==> src/rtl/w5300_socket_pkg.sv <==
// Shared constants for the W5300 socket-n register model.
package w5300_socket_pkg;

    // Register offsets relative to the socket base address.
    localparam logic [5:0] OffMr     = 6'h00;
    localparam logic [5:0] OffCr     = 6'h02;
    localparam logic [5:0] OffImr    = 6'h04;
    localparam logic [5:0] OffIr     = 6'h06;
    localparam logic [5:0] OffSsr    = 6'h08;
    localparam logic [5:0] OffPortr  = 6'h0A;
    localparam logic [5:0] OffDportr = 6'h12;
    localparam logic [5:0] OffDipr0  = 6'h14;
    localparam logic [5:0] OffDipr1  = 6'h16;
    localparam logic [5:0] OffMssr   = 6'h18;
    localparam logic [5:0] OffWrsr0  = 6'h20;
    localparam logic [5:0] OffWrsr1  = 6'h22;
    localparam logic [5:0] OffFsr0   = 6'h24;
    localparam logic [5:0] OffFsr1   = 6'h26;
    localparam logic [5:0] OffRsr0   = 6'h28;
    localparam logic [5:0] OffRsr1   = 6'h2A;
    localparam logic [5:0] OffTxFifo = 6'h2E;
    localparam logic [5:0] OffRxFifo = 6'h30;

    // Command codes written to CR.
    localparam logic [15:0] CmdOpen  = 16'h0001;
    localparam logic [15:0] CmdClose = 16'h0010;
    localparam logic [15:0] CmdSend  = 16'h0020;
    localparam logic [15:0] CmdRecv  = 16'h0040;

    // Socket status codes and the MR protocol value that opens UDP.
    localparam logic [15:0] SsrClosed = 16'h0000;
    localparam logic [15:0] SsrUdp    = 16'h0022;
    localparam logic [3:0]  MrUdp     = 4'h2;

    // Interrupt bits in IR.
    localparam logic [15:0] IrSendOk = 16'h0100;
    localparam logic [15:0] IrRecv   = 16'h0040;

    typedef enum logic {StIdle, StExec} cmd_state_e;

    // Lower-offset word of a split 17-bit value carries only bit 16.
    function automatic logic [15:0] split_hi(input logic [16:0] v);
        return {15'd0, v[16]};
    endfunction

endpackage

==> src/rtl/w5300_sync_fifo.sv <==
// Synchronous FIFO with head-of-queue read data and a flush input.
module w5300_sync_fifo #(
    parameter int unsigned Width = 16,
    parameter int unsigned Depth = 16
) (
    input  logic                     clk,
    input  logic                     rst,
    input  logic                     push,
    input  logic [Width-1:0]         wdata,
    input  logic                     pop,
    input  logic                     flush,
    output logic [Width-1:0]         rdata,
    output logic [$clog2(Depth):0]   count,
    output logic                     full,
    output logic                     empty
);
    localparam int unsigned Aw = $clog2(Depth);

    logic [Width-1:0] mem_q [Depth];
    logic [Aw-1:0]    wptr_q, rptr_q;
    logic [Aw:0]      count_q;
    logic             do_push, do_pop;

    assign empty   = (count_q == '0);
    assign full    = (count_q == (Aw+1)'(Depth));
    assign do_pop  = pop & ~empty;
    // A pop in the same cycle frees a slot, so a full FIFO still accepts the push.
    assign do_push = push & (~full | do_pop);
    assign rdata   = mem_q[rptr_q];
    assign count   = count_q;

    // Storage array, written at the tail.
    always_ff @(posedge clk) begin
        if (do_push) mem_q[wptr_q] <= wdata;
    end

    // Pointers and occupancy; flush behaves like reset.
    always_ff @(posedge clk) begin
        if (rst || flush) begin
            wptr_q  <= '0;
            rptr_q  <= '0;
            count_q <= '0;
        end else begin
            if (do_push) wptr_q <= wptr_q + 1'b1;
            if (do_pop)  rptr_q <= rptr_q + 1'b1;
            count_q <= count_q + (Aw+1)'(do_push) - (Aw+1)'(do_pop);
        end
    end

endmodule

==> src/rtl/w5300_socket_n_responder.sv <==
// Behavioural register model of one W5300 socket: register file, command FSM, Tx/Rx sizing.
module w5300_socket_n_responder
    import w5300_socket_pkg::*;
#(
    parameter logic [3:0]  N       = 4'd0,
    parameter int unsigned CMD_LAT = 4,
    parameter logic [16:0] TX_FULL = 17'h02000
) (
    input  logic        clk,
    input  logic        rst,
    input  logic        req_valid,
    input  logic [26:0] req_data,
    output logic        req_ready,
    output logic        rsp_valid,
    output logic [15:0] rsp_data,
    input  logic        rx_push,
    input  logic [15:0] rx_word,
    output logic        tx_word_valid,
    output logic [15:0] tx_word,
    output logic        send_done,
    output logic        int_n,
    output logic        err_ovf
);
    localparam logic [9:0] Base  = 10'h200 + {N, 6'h00};
    localparam logic [3:0] LatM1 = 4'(CMD_LAT - 1);

    cmd_state_e  state_q, state_d;
    logic [3:0]  cnt_q, cnt_d;
    logic [15:0] mr_q, mr_d, cr_q, cr_d, imr_q, imr_d, ir_q, ir_d, ssr_q, ssr_d;
    logic [15:0] portr_q, portr_d, dportr_q, dportr_d, mssr_q, mssr_d;
    logic [15:0] dipr0_q, dipr0_d, dipr1_q, dipr1_d;
    logic [16:0] wrsr_q, wrsr_d, fsr_q, fsr_d;
    logic        err_q, err_d, txv_q, txv_d, send_q, send_d, rspv_q, rspv_d;
    logic [15:0] txw_q, txw_d, rspd_q, rspd_d;
    logic [15:0] ir_set, ir_clr, rdata;

    logic        req_op, hit, acc, wr, rd;
    logic [9:0]  req_addr;
    logic [15:0] req_wdata;
    logic [5:0]  off;
    logic        push, pop, flush, fifo_full, fifo_empty;
    logic [15:0] fifo_head;
    logic [4:0]  fifo_count;
    logic [16:0] rsr;

    assign req_op    = req_data[26];
    assign req_addr  = req_data[25:16];
    assign req_wdata = req_data[15:0];
    assign off       = req_addr[5:0];
    assign hit       = (req_addr[9:6] == Base[9:6]);
    assign req_ready = (state_q == StIdle);
    assign acc       = req_valid & req_ready;
    assign wr        = acc & ~req_op & hit;
    assign rd        = acc & req_op;
    assign rsr       = {11'd0, fifo_count, 1'b0};

    w5300_sync_fifo #(
        .Width(16),
        .Depth(16)
    ) u_rx_fifo (
        .clk  (clk),
        .rst  (rst),
        .push (push),
        .wdata(rx_word),
        .pop  (pop),
        .flush(flush),
        .rdata(fifo_head),
        .count(fifo_count),
        .full (fifo_full),
        .empty(fifo_empty)
    );

    // Read mux, command FSM, register writes and Rx injection.
    always_comb begin
        state_d = state_q;  cnt_d = cnt_q;    mr_d = mr_q;     cr_d = cr_q;
        imr_d = imr_q;      ssr_d = ssr_q;    portr_d = portr_q; dportr_d = dportr_q;
        dipr0_d = dipr0_q;  dipr1_d = dipr1_q; mssr_d = mssr_q; wrsr_d = wrsr_q;
        fsr_d = fsr_q;      err_d = err_q;    txv_d = 1'b0;    txw_d = txw_q;
        send_d = 1'b0;      rspv_d = rd;      rspd_d = rspd_q;
        ir_set = '0;        ir_clr = '0;      push = 1'b0;     flush = 1'b0;
        rdata = '0;

        if (hit) begin
            case (off)
                OffMr:     rdata = mr_q;
                OffCr:     rdata = cr_q;
                OffImr:    rdata = imr_q;
                OffIr:     rdata = ir_q;
                OffSsr:    rdata = ssr_q;
                OffPortr:  rdata = portr_q;
                OffDportr: rdata = dportr_q;
                OffDipr0:  rdata = dipr0_q;
                OffDipr1:  rdata = dipr1_q;
                OffMssr:   rdata = mssr_q;
                OffWrsr0:  rdata = split_hi(wrsr_q);
                OffWrsr1:  rdata = wrsr_q[15:0];
                OffFsr0:   rdata = split_hi(fsr_q);
                OffFsr1:   rdata = fsr_q[15:0];
                OffRsr0:   rdata = split_hi(rsr);
                OffRsr1:   rdata = rsr[15:0];
                OffRxFifo: rdata = fifo_empty ? 16'h0000 : fifo_head;
                default:   rdata = '0;
            endcase
        end
        if (rd) rspd_d = rdata;
        pop = rd & hit & (off == OffRxFifo) & ~fifo_empty;

        unique case (state_q)
            StIdle: begin
                if (wr && off == OffCr) begin
                    cr_d    = req_wdata;
                    cnt_d   = LatM1;
                    state_d = StExec;
                end
            end
            StExec: begin
                if (cnt_q == 4'd0) begin
                    state_d = StIdle;
                    cr_d    = '0;
                    case (cr_q)
                        CmdOpen:  ssr_d = (mr_q[3:0] == MrUdp) ? SsrUdp : SsrClosed;
                        CmdClose: begin
                            ssr_d = SsrClosed;
                            flush = 1'b1;
                        end
                        CmdSend: begin
                            if (ssr_q == SsrUdp) begin
                                fsr_d  = TX_FULL;
                                wrsr_d = '0;
                                ir_set = ir_set | IrSendOk;
                                send_d = 1'b1;
                            end
                        end
                        CmdRecv: ;
                        default: ;
                    endcase
                end else begin
                    cnt_d = cnt_q - 4'd1;
                end
            end
            default: state_d = StIdle;
        endcase

        // CR writes are handled by the FSM above.
        if (wr) begin
            case (off)
                OffMr:     mr_d = req_wdata;
                OffImr:    imr_d = req_wdata;
                OffIr:     ir_clr = req_wdata;
                OffPortr:  portr_d = req_wdata;
                OffDportr: dportr_d = req_wdata;
                OffDipr0:  dipr0_d = req_wdata;
                OffDipr1:  dipr1_d = req_wdata;
                OffMssr:   mssr_d = req_wdata;
                OffWrsr0:  wrsr_d[16] = req_wdata[0];
                OffWrsr1:  wrsr_d[15:0] = req_wdata;
                OffTxFifo: begin
                    if (ssr_q == SsrUdp) begin
                        if (fsr_q >= 17'd2) begin
                            fsr_d = fsr_q - 17'd2;
                            txv_d = 1'b1;
                            txw_d = req_wdata;
                        end else if (fsr_q == '0) begin
                            err_d = 1'b1;
                        end
                    end
                end
                default: ;
            endcase
        end

        // A CLOSE flush in the same cycle discards the injected word.
        if (rx_push && !flush && ssr_q == SsrUdp) begin
            if (!fifo_full || pop) begin
                push   = 1'b1;
                ir_set = ir_set | IrRecv;
            end else begin
                err_d = 1'b1;
            end
        end

        // Set events win over a simultaneous write-1-to-clear.
        ir_d = (ir_q & ~ir_clr) | ir_set;
    end

    // State register with synchronous reset; reset aborts any pending command.
    always_ff @(posedge clk) begin
        if (rst) begin
            state_q <= StIdle; cnt_q <= '0;    mr_q <= '0;     cr_q <= '0;
            imr_q <= '0;       ir_q <= '0;     ssr_q <= '0;    portr_q <= '0;
            dportr_q <= '0;    dipr0_q <= '0;  dipr1_q <= '0;  mssr_q <= '0;
            wrsr_q <= '0;      fsr_q <= TX_FULL; err_q <= 1'b0; txv_q <= 1'b0;
            txw_q <= '0;       send_q <= 1'b0; rspv_q <= 1'b0; rspd_q <= '0;
        end else begin
            state_q <= state_d; cnt_q <= cnt_d;   mr_q <= mr_d;     cr_q <= cr_d;
            imr_q <= imr_d;     ir_q <= ir_d;     ssr_q <= ssr_d;   portr_q <= portr_d;
            dportr_q <= dportr_d; dipr0_q <= dipr0_d; dipr1_q <= dipr1_d; mssr_q <= mssr_d;
            wrsr_q <= wrsr_d;   fsr_q <= fsr_d;   err_q <= err_d;   txv_q <= txv_d;
            txw_q <= txw_d;     send_q <= send_d; rspv_q <= rspv_d; rspd_q <= rspd_d;
        end
    end

    assign rsp_valid     = rspv_q;
    assign rsp_data      = rspd_q;
    assign tx_word_valid = txv_q;
    assign tx_word       = txw_q;
    assign send_done     = send_q;
    assign err_ovf       = err_q;
    assign int_n         = ~|(ir_q & imr_q);

endmodule

==> config.mk <==
export PLATFORM = asap7
export DESIGN_NAME = w5300_socket_n_responder
export DESIGN_NICKNAME = d
export VERILOG_FILES = /design/src/rtl/w5300_socket_pkg.sv /design/src/rtl/w5300_sync_fifo.sv /design/src/rtl/w5300_socket_n_responder.sv
export SDC_FILE = /design/constraint.sdc
export NUM_CORES = 1
export LEC_CHECK = 0
export BUFFER_PORTS_ARGS = -buffer_cell BUFx2_ASAP7_75t_R
export CAP_MARGIN = 0
export CORE_MARGIN = 0.5
export CORE_UTILIZATION = 60
export CORNER = TC
export CTS_CLUSTER_DIAMETER = 25
export CTS_CLUSTER_SIZE = 40
export DETAILED_ROUTE_END_ITERATION = 8
export PLACE_DENSITY = 0.86
export SYNTH_ARGS = -nofsm -noshare
export SYNTH_HDL_FRONTEND = slang
export SYNTH_SLANG_ARGS = --single-unit
==> constraint.sdc <==
# times in ps, capacitances in fF
create_clock -name clk -period 580 [get_ports clk]
set_clock_uncertainty 20 [all_clocks]
set_input_delay 58 -clock clk [delete_from_list [all_inputs] [get_ports clk]]
set_output_delay 58 -clock clk [all_outputs]
set_load 1 [all_outputs]
Word level (Yosys, flattened, before mapping) --
Memories as Yosys holds them, arrays and structs flattened. A register that Yosys moved wholly into a read port is not among the register bits. Index checks and enable logic that the tools add are counted.
Storage, ports and cells: register bits after elaboration 248, bits in writable memories 256, bits of input ports 47, output and inout bits 38, word-level logic and storage cells 162, memories kept 1
Memories:
- u_rx_fifo.mem_q | depth 16, bits a word 16, read ports 1, clocked after Yosys merged registers in 1, wr ports 1, line w5300_sync_fifo.sv:19 | logic [Width-1:0] mem_q [Depth];
Operators by class: add/subtract/negate cells 6, $lt $le $gt $ge 1, equal/unequal tests 26, mux-type cells 55, bitwise gates (word level) 23, reductions and logical operators 27
Operators with widths (count):
- 16-bit case mux with 16 select lines | 1
- 17-bit two-way mux | 13
- 16-bit two-way mux | 7
- 16-bit case mux with 2 select lines | 2
- 6-bit equality test (second input constant) | 7
- 9-bit two-way mux | 4
- 16-bit bitwise AND | 2
- 16-bit by 6-bit equality test with 1-bit output (second input constant) | 2
- 6-bit by 5-bit equality test with 1-bit output (second input constant) | 4
- 1-bit two-way mux | 19
- 2-bit AND reduction | 9
- 17-bit by 2-bit greater-or-equal comparator with 1-bit output (second input constant) | 1
- 17-bit zero test | 1
- 17-bit by 2-bit subtractor with 17-bit output (second input constant) | 1
- 16-bit by 1-bit equality test with 1-bit output (second input constant) | 1
- 16-bit by 5-bit equality test with 1-bit output (second input constant) | 1
- 4-bit two-way mux | 4
- 16-bit inverter | 1
- 16-bit by 9-bit bitwise OR with 16-bit output | 1
- 16-bit OR reduction | 1
- 7-bit two-way mux | 2
- 6-bit by 3-bit equality test with 1-bit output (second input constant) | 2
- 6-bit by 4-bit equality test with 1-bit output (second input constant) | 2
- 1-bit bitwise AND | 9
- 25 further kinds | 41

Depth between registers and ports, before layout --
Gate-level depths: netlist (run 1).
depth after elaboration 12, depth in mapped cells 13, gate-level depth less buffers 11

Hierarchy --
Synthesis (run 1) repeated with hierarchy kept, for this count alone.
Unflattened totals: cell total of the unflattened synthesis 2602, area total of the unflattened synthesis 341.347 um^2
By module, submodules not included:
- w5300_sync_fifo | times used 1, cells each 1498, area each 189.627 um^2, sequential area each 79.607 um^2
- w5300_socket_n_responder | times used 1, cells each 1104, area each 151.719 um^2, sequential area each 64.152 um^2

Least setup slack after synthesis (run 1) --
Ideal clock, no wire load.
path type register -> register, start point register state_q, end point register u_rx_fifo.count_q[4], in the netlist u_rx_fifo.count[4], setup time 17.2 ps, arrival time 410.8 ps, required time 542.8 ps, slack 132.0 ps, cell stages (with the launch flop) 13, buffers on the path 2, clock period less this slack 448.0 ps, cells stage by stage DFFHQNx1 -> BUFx4f -> NAND3x1 -> OR4x1 -> OA21x2 -> BUFx3 -> OR2x2 -> AOI21x1 -> FAx1 -> OR4x1 -> AND2x2 -> XNOR2x2 -> AND2x2
On the way: longest elaborated chain between the ends 12, elaborated cells on any way between the ends 19, those cells by class add/sub (2); mux (3); bitwise (9); reduce/logical (5)
Ends and longest elaborated chain:
- start: declaration | line w5300_socket_n_responder.sv:27 | cmd_state_e state_q, state_d;
- start signal: assignment | line w5300_socket_n_responder.sv:195 | state_q <= state_d; cnt_q <= cnt_d; mr_q <= mr_d; cr_q <= cr_d;
- 1-bit inverter
- 1-bit bitwise AND | line w5300_socket_n_responder.sv:52 | assign acc = req_valid & req_ready;
- 1-bit bitwise AND | line w5300_socket_n_responder.sv:54 | assign rd = acc & req_op;
- 1-bit bitwise AND (3 in a row) | line w5300_socket_n_responder.sv:106 | pop = rd & hit & (off == OffRxFifo) & ~fifo_empty;
- 1-bit logical OR | line w5300_socket_n_responder.sv:174 | if (!fifo_full || pop) begin
- 1-bit two-way mux | line w5300_socket_n_responder.sv:174
- 1-bit two-way mux | line w5300_socket_n_responder.sv:173 | if (rx_push && !flush && ssr_q == SsrUdp) begin
- 1-bit bitwise AND | line w5300_sync_fifo.sv:28 | assign do_push = push & (~full | do_pop);
- 5-bit by 1-bit adder with 5-bit output | line w5300_sync_fifo.sv:46 | count_q <= count_q + (Aw+1)'(do_push) - (Aw+1)'(do_pop);
- 5-bit by 1-bit subtractor with 5-bit output | line w5300_sync_fifo.sv:46
- end signal: assignment | line w5300_sync_fifo.sv:46
- end: declaration | line w5300_sync_fifo.sv:21 | logic [Aw:0] count_q;
Several ways; a longest one is shown, not always the timed one. A chain may end at the register's enable or synchronous reset.

==> results.toml, run 1 <==
[status]
status = "complete, but fails checks"
violations = "negative hold slack"

[global_routing]
grt_usage_pct = 14.3
grt_pass1_vias = 20900
grt_max_degree = 103
gr-total-overflow = 0
grt_first_pass_wirelength_mm = 11.3

[layout]
largest-register = "u_rx_fifo.mem_q"
drive_gt1_share_pct = 32.6
design_area_sq_um = 344
ff_latch_area_sq_um = 144
num-fill-cells = 2656
multi_input_area_sq_um = 164
diodes = 0
largest_register_ff_count = 256
utilization_pct = 61.9
reg.largest.list = "u_rx_fifo.mem_q x256, fsr_q x17, wrsr_q x17"
synthToLayoutAreaGrowth_pct = 1.89
fin_nets = 2597

[floorplanning]
rows = 87
die_h_um = 24.7
core-area_sq_um = 556
die_area_sq_um = 611
io-pin-count = 85
start_util_pct = 60.8
die_w_um = 24.7

[clock_network]
insertion_delay_ps = 92
holdBufCountCts = 48
postCtsSetupBuffers = 0
clock_sinks = 493
cts_resized = 0
clk_pin_slew_ps = 44
cts_root_buf = "BUFx8"
max-clock-path-buffers = 3
tritoncts = "built"
cts_made_buffers = 16
htreeDepth = 1

[drt]
drt_wl_total_mm = 7.50
wl_m4_mm = 1.22
initialDrtViolationCount = 725
drc = 0
via_per_inst = 8.83
vias = 24100
ant_nets = 0
route.m3.wl_mm = 3.52
wl_m2_mm = 2.58
firstDrtPassIters = 4
wl_per_cell_um = 2.75

[setup_path]
worstSetupStartpointType = "register"
path_max_fanout = 95
worst-endpoint-arrival_ps = 555
critical_path_class = "register to register"
required_ps = 646
endpoint_kind = "register"

[timing]
worst_pin_slew_ps = 310
rsz0062_at_grt = "false"
max_freq_mhz = 2040
post-route-min-period_ps = 490
fin_crit_sh_pct = 84.4
slew_violations = 0
hold_violations = 15
setup_violations = 0
fin_hold_ws_ps = -2.13
finalSetupTns_ps = 0
setup_ws_ps = 90.5
maxSlewHeadroom_pct = 3.19

[synthesis]
synth_area_sq_um = 338
ys_seq_area_share_pct = 42.6
yosys.area.top_type = "DFFHQNx1"
ys_ff_latch = 493
synth_nets = 2635
avgSynthCellArea_sq_um = 0.131
netlist_instances = 2587
synth_top_cell_area_share_pct = 42.6
netlist_top_cells_area = "DFFHQNx1, NAND2x1, OA211x2"
yosys_warnings = 1
ys_types = 36

[placement]
place_congestion = 0.617
place_ws_ps = 98.3
io_buffers = 84
dpl_cell_area_sq_um = 334
hpwl_mm = 4.79

[power]
powerDensity_nw_per_um2 = 4530
vdd_ir_drop_max_mv = 2.78
p_leak_uw = 0.353

[job]
drv_cap = 0

[worst_hold_path]
hold_path_class = "input pin to register"
[synth_stat cells]
cell and n:
AND2x2 32, AND3x1 37, AND4x1 17, AND5x1 17, AO21x1 26, AO31x2 2, AO32x1 46, AO33x2 16
AOI211x1 16, AOI21x1 11, BUFx12f 2, BUFx2 185, BUFx3 33, BUFx4f 4, BUFx6f 8, DFFHQNx1 493
FAx1 1, INVx1 260, NAND2x1 533, NAND3x1 2, NOR2x1 45, NOR3x1 4, OA211x2 263, OA21x2 274
OA222x2 3, OA22x2 8, OAI21x1 5, OAI22x1 62, OR2x2 20, OR2x6 1, OR3x1 88, OR4x1 33
OR4x2 4, OR5x1 28, XNOR2x2 6, XOR2x2 2
[cells by family after synthesis]
kind of cell               count (synthesis)  share of synthesized area, %
AOI/OAI and AO/OA                        732                          25.0
xor gates and xnor gates                   8                         0.380
adders and majority gates                  1                        0.0605
buffers and inverters                    492                          8.86
DFF                                      493                          42.6
and+or+nand+nor                          861                          23.1
[cells in the final DEF (no fill, tap or decap), types with 2 or more instances in the layout]
| cell | count |
|---|---|
| AND2x2 | 32 |
| AND3x1 | 37 |
| AND4x1 | 17 |
| AND5x1 | 17 |
| AO21x1 | 26 |
| AO31x2 | 2 |
| AO32x1 | 46 |
| AO33x2 | 16 |
| AOI211x1 | 16 |
| AOI21x1 | 11 |
| BUFx16f | 14 |
| BUFx2 | 141 |
| BUFx3 | 34 |
| BUFx6f | 5 |
| BUFx8 | 3 |
| DFFHQNx1 | 492 |
| INVx1 | 258 |
| NAND2x1 | 533 |
| NAND3x1 | 2 |
| NOR2x1 | 45 |
| NOR3x1 | 4 |
| OA211x2 | 263 |
| OA21x2 | 274 |
| OA222x2 | 3 |
| OA22x2 | 8 |
| OAI21x1 | 5 |
| OAI22x1 | 62 |
| OR2x2 | 20 |
| OR3x1 | 88 |
| OR4x1 | 33 |
| OR4x2 | 4 |
| OR5x1 | 28 |
| XNOR2x2 | 6 |
| XOR2x2 | 2 |
[layer usage]
| layer | up-vias | GRT usage, % | part of all wire (%) |
|---|---|---|---|
| M7 | - | 0 | 0 |
| M6 | 0 | 0 | 0.067 |
| M5 | 2 | 2.12 | 2.3 |
| M4 | 168 | 4.14 | 16 |
| M3 | 2014 | 28.0 | 47 |
| M2 | 13100 | 35.4 | 34 |
| M1 | 8801 | - | - |
[critical path: stages (launching register included)]
cell and delay [ps]:
DFFHQNx3 90, BUFx6f 42, OA211x2 85, OR3x1 34, AO33x2 49, OR4x1 39, AO32x1 33
[power by group]
group          internal [uW]  switching (uW)  total, uW
Sequential               997           0.206        997
Clock                    199             314        513
Combinational           12.5            34.5       47.2
Total                   1210             349       1560
[through the flow]
stage,total power (uW),cells
3_5_place_dp,1080,2653
6_report,1560,2728
2_1_floorplan,1070,2587
3_3_place_gp,1080,2653
4_1_cts,1550,2724
5_1_grt,1580,2728
[cell type report]
type	count	area share [%]
Clock inverter	1	0.161
Sequential cell	493	41.8
Clock buffer	22	1.56
Multi-Input combinational cell	1602	47.7
Timing Repair Buffer	176	4.02
Tap cell	174	1.47
Inverter	260	3.32
[worst paths after layout]
path	slack (ps)	depth (start not counted)	startpoint	end
setup / recovery	90	6	register	rsp_data[7]
hold / removal	-2	3	rx_word[12]	u_rx_fifo.mem_q[12][12]
setup reg to reg	90	6	register	rsp_data[7]
hold reg to reg	38	1	ir_q[3]	ir_q[3]
Note: power is estimated with default switching activity, not from simulation.
==> run 2, diff against run 1 <==
- ABC_AREA: unset -> 1
- PLACE_DENSITY: 0.86 -> 0.85
- clock period: 580 -> 460 ps (I/O delays scaled with it)
==> run 2 against run 1 <==
  * The flow still finishes with violations (negative hold slack)
  * First-iteration DRC count fell by 22%
  * Clock power is 28% higher
  * Sequential share of layout area shrank 4.2 points
  * Highest routed layer is now M7
  * Sequential cell count unchanged
  * Sequential power up 26%
  * Register-to-register slack got worse by 44 ps
  * Cell count rose by 10%
  * Largest power group unchanged
  * Setup slack got worse by 44 ps
  * Via count grew 10%
  * Global-route usage is 1.2 points higher
==> results.toml, run 2 <==
[synthesis]
synth_area_sq_um = 372
ys_seq_area_share_pct = 38.6
netlist_instances = 2823
ys_types = 35
yosys.area.top_type = "DFFHQNx1"
synth_nets = 2871
synth_common_cells = "DFFHQNx1, AOI21x1, NAND2x1"
yosysMostFrequentCell = "DFFHQNx1"
netlist_top_cells_area = "DFFHQNx1, AOI21x1, NAND2x1"
avgSynthCellArea_sq_um = 0.132
async_flop_share_pct = 0
synth_ff_type = "DFFHQNx1"
synth_top_cell_area_share_pct = 38.6
ys_ff_latch = 493
yosys_warnings = 1

[layout]
largest-register = "u_rx_fifo.mem_q"
synthToLayoutAreaGrowth_pct = 2.78
reg.largest.list = "u_rx_fifo.mem_q x256, fsr_q x17, wrsr_q x17"
utilization_pct = 62.0
largest_register_ff_count = 256
num-fill-cells = 2826
final_cell_mix = "DFFHQNx1, AOI21x1, NAND2x1"
drive_gt1_share_pct = 21.2
diodes = 0
fin_nets = 2870
final_common_cell = "DFFHQNx1"

[setup_path]
endpoint_kind = "register"
worst-path-buf-inv = 3
r2r_slack_ps = 47
cpMaxStageDelayCell = "DFFHQNx1"
required_ps = 512
rr_worst_depth = 12
path_depth = 12
crit_top_cell = "NAND2x1"
worstPathCellList = "NAND2x1 -> NOR2x1 -> INVx1 -> NOR2x1 -> NAND2x1 -> OAI21x1 -> NOR2x2 -> BUFx6f -> NAND2x1 -> OR3x1 -> BUFx3 -> AOI21x1"
reg2reg_from = "cr_q[2]"
crit_path_end = "u_rx_fifo.mem_q[14][4]"
worst-endpoint-arrival_ps = 466
worstSetupStartpointType = "register"
critical_path_class = "register to register"
path_max_fanout = 18
slowest_delay_ps = 67
r2r_end = "u_rx_fifo.mem_q[14][4]"
crit_path_start = "cr_q[2]"
cpLargestDelayFamily = "simple AND/OR/NAND/NOR gates"

[drt]
drt_wl_total_mm = 8.74
via_per_inst = 8.82
vias = 26600
drc = 0
wl_per_cell_um = 2.90
initialDrtViolationCount = 567
ant_nets = 0
firstDrtPassIters = 4

[clock_network]
cts_root_buf = "BUFx8"
insertion_delay_ps = 97
cts_made_buffers = 16
htreeDepth = 1
clk_pin_slew_ps = 37
cts_resized = 0
max-clock-path-buffers = 3
tritoncts = "built"
clock_sinks = 493

[timing]
rsz0062_at_grt = "false"
setup_ws_ps = 46.6
setup_violations = 0
fin_hold_ws_ps = -0.974
finalSetupTns_ps = 0
maxSlewHeadroom_pct = 23.6
fin_crit_sh_pct = 89.9
slew_violations = 0
max_freq_mhz = 2420
post-route-min-period_ps = 413
hold_violations = 2
worst_pin_slew_ps = 244

[floorplanning]
start_util_pct = 60.4
io-pin-count = 85
rows = 92
core-area_sq_um = 617
die_area_sq_um = 672
die_h_um = 25.9
die_w_um = 25.9

[status]
violations = "negative hold slack"
status = "complete, but fails checks"

[job]
drv_cap = 0

[placement]
hpwl_mm = 5.89
place_congestion = 0.617
io_buffers = 84
place_ws_ps = 48.7

[power]
vdd_ir_drop_max_mv = 4.77
p_leak_uw = 0.374
power_uw = 1990
powerDensity_nw_per_um2 = 5190

[global_routing]
grt_pass1_vias = 23900
grt_first_pass_wirelength_mm = 13.3
grt_max_degree = 128
grt_usage_pct = 15.4
gr-total-overflow = 0

[worst_hold_path]
hp-start = "req_data[8]"
hold_path_class = "input pin to register"
hold_path_depth = 3
==> run 2: worst min-delay path by stage <==
stage | to
final | mr_q[8]
after global routing | portr_q[3]
after CTS | tx_word[10]
after detailed placement | u_rx_fifo.mem_q[15][0]
after global placement | u_rx_fifo.mem_q[15][0]
after floorplan | u_rx_fifo.mem_q[7][0]
==> run 2: tightest hold or removal path, stage by stage <==
cell and delay [ps]:
BUFx2 16, BUFx2 33, OA211x2 38
==> run 2: area by class of cell <==
| cell class | instances | area [sq um] | area share [%] |
|---|---|---|---|
| multi-input cells | 1890 | 200 | 52.1 |
| flip-flops and latches | 493 | 144 | 37.6 |
| repair buffers | 251 | 20.6 | 5.39 |
| inverters | 170 | 7.57 | 1.98 |
| clock buffers | 22 | 5.38 | 1.41 |
| well taps | 184 | 5.37 | 1.40 |
| clock inverters | 1 | 0.554 | 0.145 |
==> run 2: logic make-up after synthesis <==
kind of cell	synth area share (%)
buffers and inverters	7.84
adders and majority gates	0.0548
xor gates and xnor gates	0.215
DFF	38.6
AOI/OAI and AO/OA	28.9
and+or+nand+nor	24.4
==> run 2: what timing repair did <==
| action | in CTS | in global routing |
|---|---|---|
| hold endpoints to repair | 265 | 1 |
| setup buffers | 0 | 0 |
| hold buffers | 80 | 1 |
==> run 2: per-layer routing <==
| metal | share of wire, % | vias to the layer above | track usage (%) | routed length (um) |
|---|---|---|---|---|
| M7 | 0.023 | - | 0.0416 | 2 |
| M5 | 3.3 | 6 | 3.20 | 287 |
| M2 | 30 | 14600 | 32.9 | 2640 |
| M6 | 0.023 | 2 | 0 | 2 |
| M3 | 55 | 2000 | 35.4 | 4790 |
| M4 | 12 | 211 | 2.51 | 1020 |
| M1 | - | 9749 | - | - |
==> run 2: through the flow <==
step                cell area [sq um]  std cells  hold WS [ps]
floorplan                         372       2823          29.4
global placement                  371       2907          30.7
detailed placement                371       2907          31.1
CTS                               383       3010         0.169
global route                      383       3011          1.17
finish                            383       3011        -0.974
==> run 2: power by group <==
group	internal, uW	switching (uW)
clock	251	404
sequential	1260	0.156
combinational	20.8	56.4
==> run 3, diff against run 2 <==
- CORE_UTILIZATION: 60 -> 30
- PLACE_DENSITY: 0.85 -> 0.53
==> run 3 against run 2 <==
  * The flow now finishes without violations
  * Global-route usage fell by 6.2 points
  * Utilization is 30 points lower
  * Combinational power is 6.8% higher
  * Maximum frequency fell by 8.0%
  * Register-to-register slack lost 36 ps
  * Design area is 1.9% higher
  * Power increased by 1.1%
  * Largest cell class unchanged
==> results.toml, run 3 (synthesized netlist as in run 2, its figures left out) <==
[layout]
fin_nets = 2906
largest_register_ff_count = 256
diodes = 0
synthToLayoutAreaGrowth_pct = 4.77
final_cell_mix = "DFFHQNx1, AOI21x1, NAND2x1"
stdcell_count = 3189
num-fill-cells = 5617
final_common_cell = "DFFHQNx1"
reg.largest.list = "u_rx_fifo.mem_q x256, fsr_q x17, wrsr_q x17"
largest-register = "u_rx_fifo.mem_q"
drive_gt1_share_pct = 22.2

[timing]
setup_violations = 0
rsz0062_at_grt = "false"
fin_crit_sh_pct = 97.7
slew_violations = 0
maxSlewHeadroom_pct = 24.9
max_freq_mhz = 2230
finalSetupTns_ps = 0
worst_pin_slew_ps = 240
post-route-min-period_ps = 449
hold_violations = 0

[drt]
initialDrtViolationCount = 501
ant_nets = 0
route.m3.wl_mm = 5.27
wl_per_cell_um = 3.24
via_per_inst = 8.23
drc = 0
wl_m2_mm = 4.21
drt_wl_total_mm = 10.3
wl_m4_um = 731
vias = 26300
firstDrtPassIters = 4

[clock_network]
tritoncts = "built"
clk_pin_slew_ps = 38
cts_root_buf = "BUFx8"
max-clock-path-buffers = 3
clock_sinks = 493
postCtsSetupBuffers = 0
htreeDepth = 1
cts_made_buffers = 16
insertion_delay_ps = 97

[power]
p_clk_share_pct = 33.4
switchingPower_uw = 480
comb_power_share_pct = 4.1
seqPwrFrac_pct = 62.5
p_int_uw = 1530
p_sw_share_pct = 23.9
powerDensity_nw_per_um2 = 5150
p_leak_uw = 0.381
vdd_ir_drop_max_mv = 3.01

[global_routing]
grt_max_degree = 82
grt_usage_pct = 9.22
gr-total-overflow = 0
grt_pass1_vias = 22700
grt_first_pass_wirelength_mm = 14.7

[floorplanning]
start_util_pct = 30.2
rows = 130
die_w_um = 36.2
core-area_sq_um = 1230
die_h_um = 36.2
io-pin-count = 85
die_area_sq_um = 1310

[worst_hold_path]
hold_path_class = "input pin to register"

[setup_path]
required_ps = 523
endpoint_kind = "register"
worstSetupStartpointType = "register"
critical_path_class = "register to register"
worst-endpoint-arrival_ps = 513
path_max_fanout = 53

[status]
status = "completed"

[placement]
hpwl_mm = 6.80
io_buffers = 84
place_congestion = 0.580
dp_cells = 3072

[job]
drv_cap = 0
run 3: cell types whose count changed in the layout (fill, tap and decap cells not counted):
cell    delta
INVx2      +3
INVx1      -3
BUFx2     +13
BUFx3     +16
BUFx6f     +9
BUFx10     -2
run 3: metal layers:
metal | track usage (%) | vias up
M3 | 19.8 | 1168
M6 | 0 | 2
M4 | 1.89 | 80
M2 | 22.0 | 15200
M7 | 0 | -
M1 | - | 9821
M5 | 0.779 | 2
run 3: worst paths after layout:
| kind | to | cells past startpoint | start | slack [ps] |
|---|---|---|---|---|
| setup / recovery | u_rx_fifo.mem_q[10][4] | 10 | u_rx_fifo.count[3] | 11 |
| hold / removal | u_rx_fifo.mem_q[3][7] | 5 | rx_word[7] | 3 |
| setup reg to reg | u_rx_fifo.mem_q[10][4] | 10 | u_rx_fifo.count[3] | 11 |
| hold reg to reg | u_rx_fifo.mem_q[7][9] | 1 | u_rx_fifo.mem_q[7][9] | 31 |
run 3: area by class of cell:
class                           instances  area (sq um)  share of cell area (%)
Clock buffer                           22          5.38                    1.38
Inverter                              170          7.61                    1.95
Multi-Input combinational cell       1890           200                    51.1
Clock inverter                          1         0.554                   0.142
Timing Repair Buffer                  287          23.9                    6.12
Tap cell                              326          9.51                    2.44
Sequential cell                       493           144                    36.9
run 3: what timing repair did:
item,in CTS,in global routing
endpoints found under the hold margin,274,0
hold buffers,94,0
resized for setup,0,0
run 3: stage by stage:
step / hold slack (ps) / utilization [%] / area, sq um / power (uW) / worst slack [ps]
3_5_place_dp: 31.3 / 30.6 / 377 / 1380 / 34.3
5_1_grt: 0.485 / 31.6 / 390 / 2050 / 11.4
6_report: 3.38 / 31.6 / 390 / 2010 / 10.6
2_1_floorplan: 29.4 / - / 372 / 1360 / 18.3
4_1_cts: 0.839 / 31.6 / 390 / 2020 / 36.4
3_3_place_gp: 31.1 / 30.6 / 377 / 1380 / 36.5
run 3: power by group through the flow:
| stage | Combinational, uW | Clock [uW] | Sequential, uW |
|---|---|---|---|
| 6_report | 82.7 | 671 | 1260 |
| 5_1_grt | 85.8 | 705 | 1260 |
| 2_1_floorplan | 47.9 | 0 | 1310 |
| 3_5_place_dp | 67.6 | 0 | 1310 |
| 3_3_place_gp | 67.7 | 0 | 1310 |
| 4_1_cts | 82.8 | 678 | 1260 |
run 3: critical path, cell delays in order (launching register included):
cell      delay (ps)
DFFHQNx1          78
NAND2x1           39
NOR2x1            27
NAND2x1           15
AO21x2            23
INVx2             11
NOR2x2            17
BUFx6f            37
BUFx6f            46
AND4x1            51
AOI21x1           11
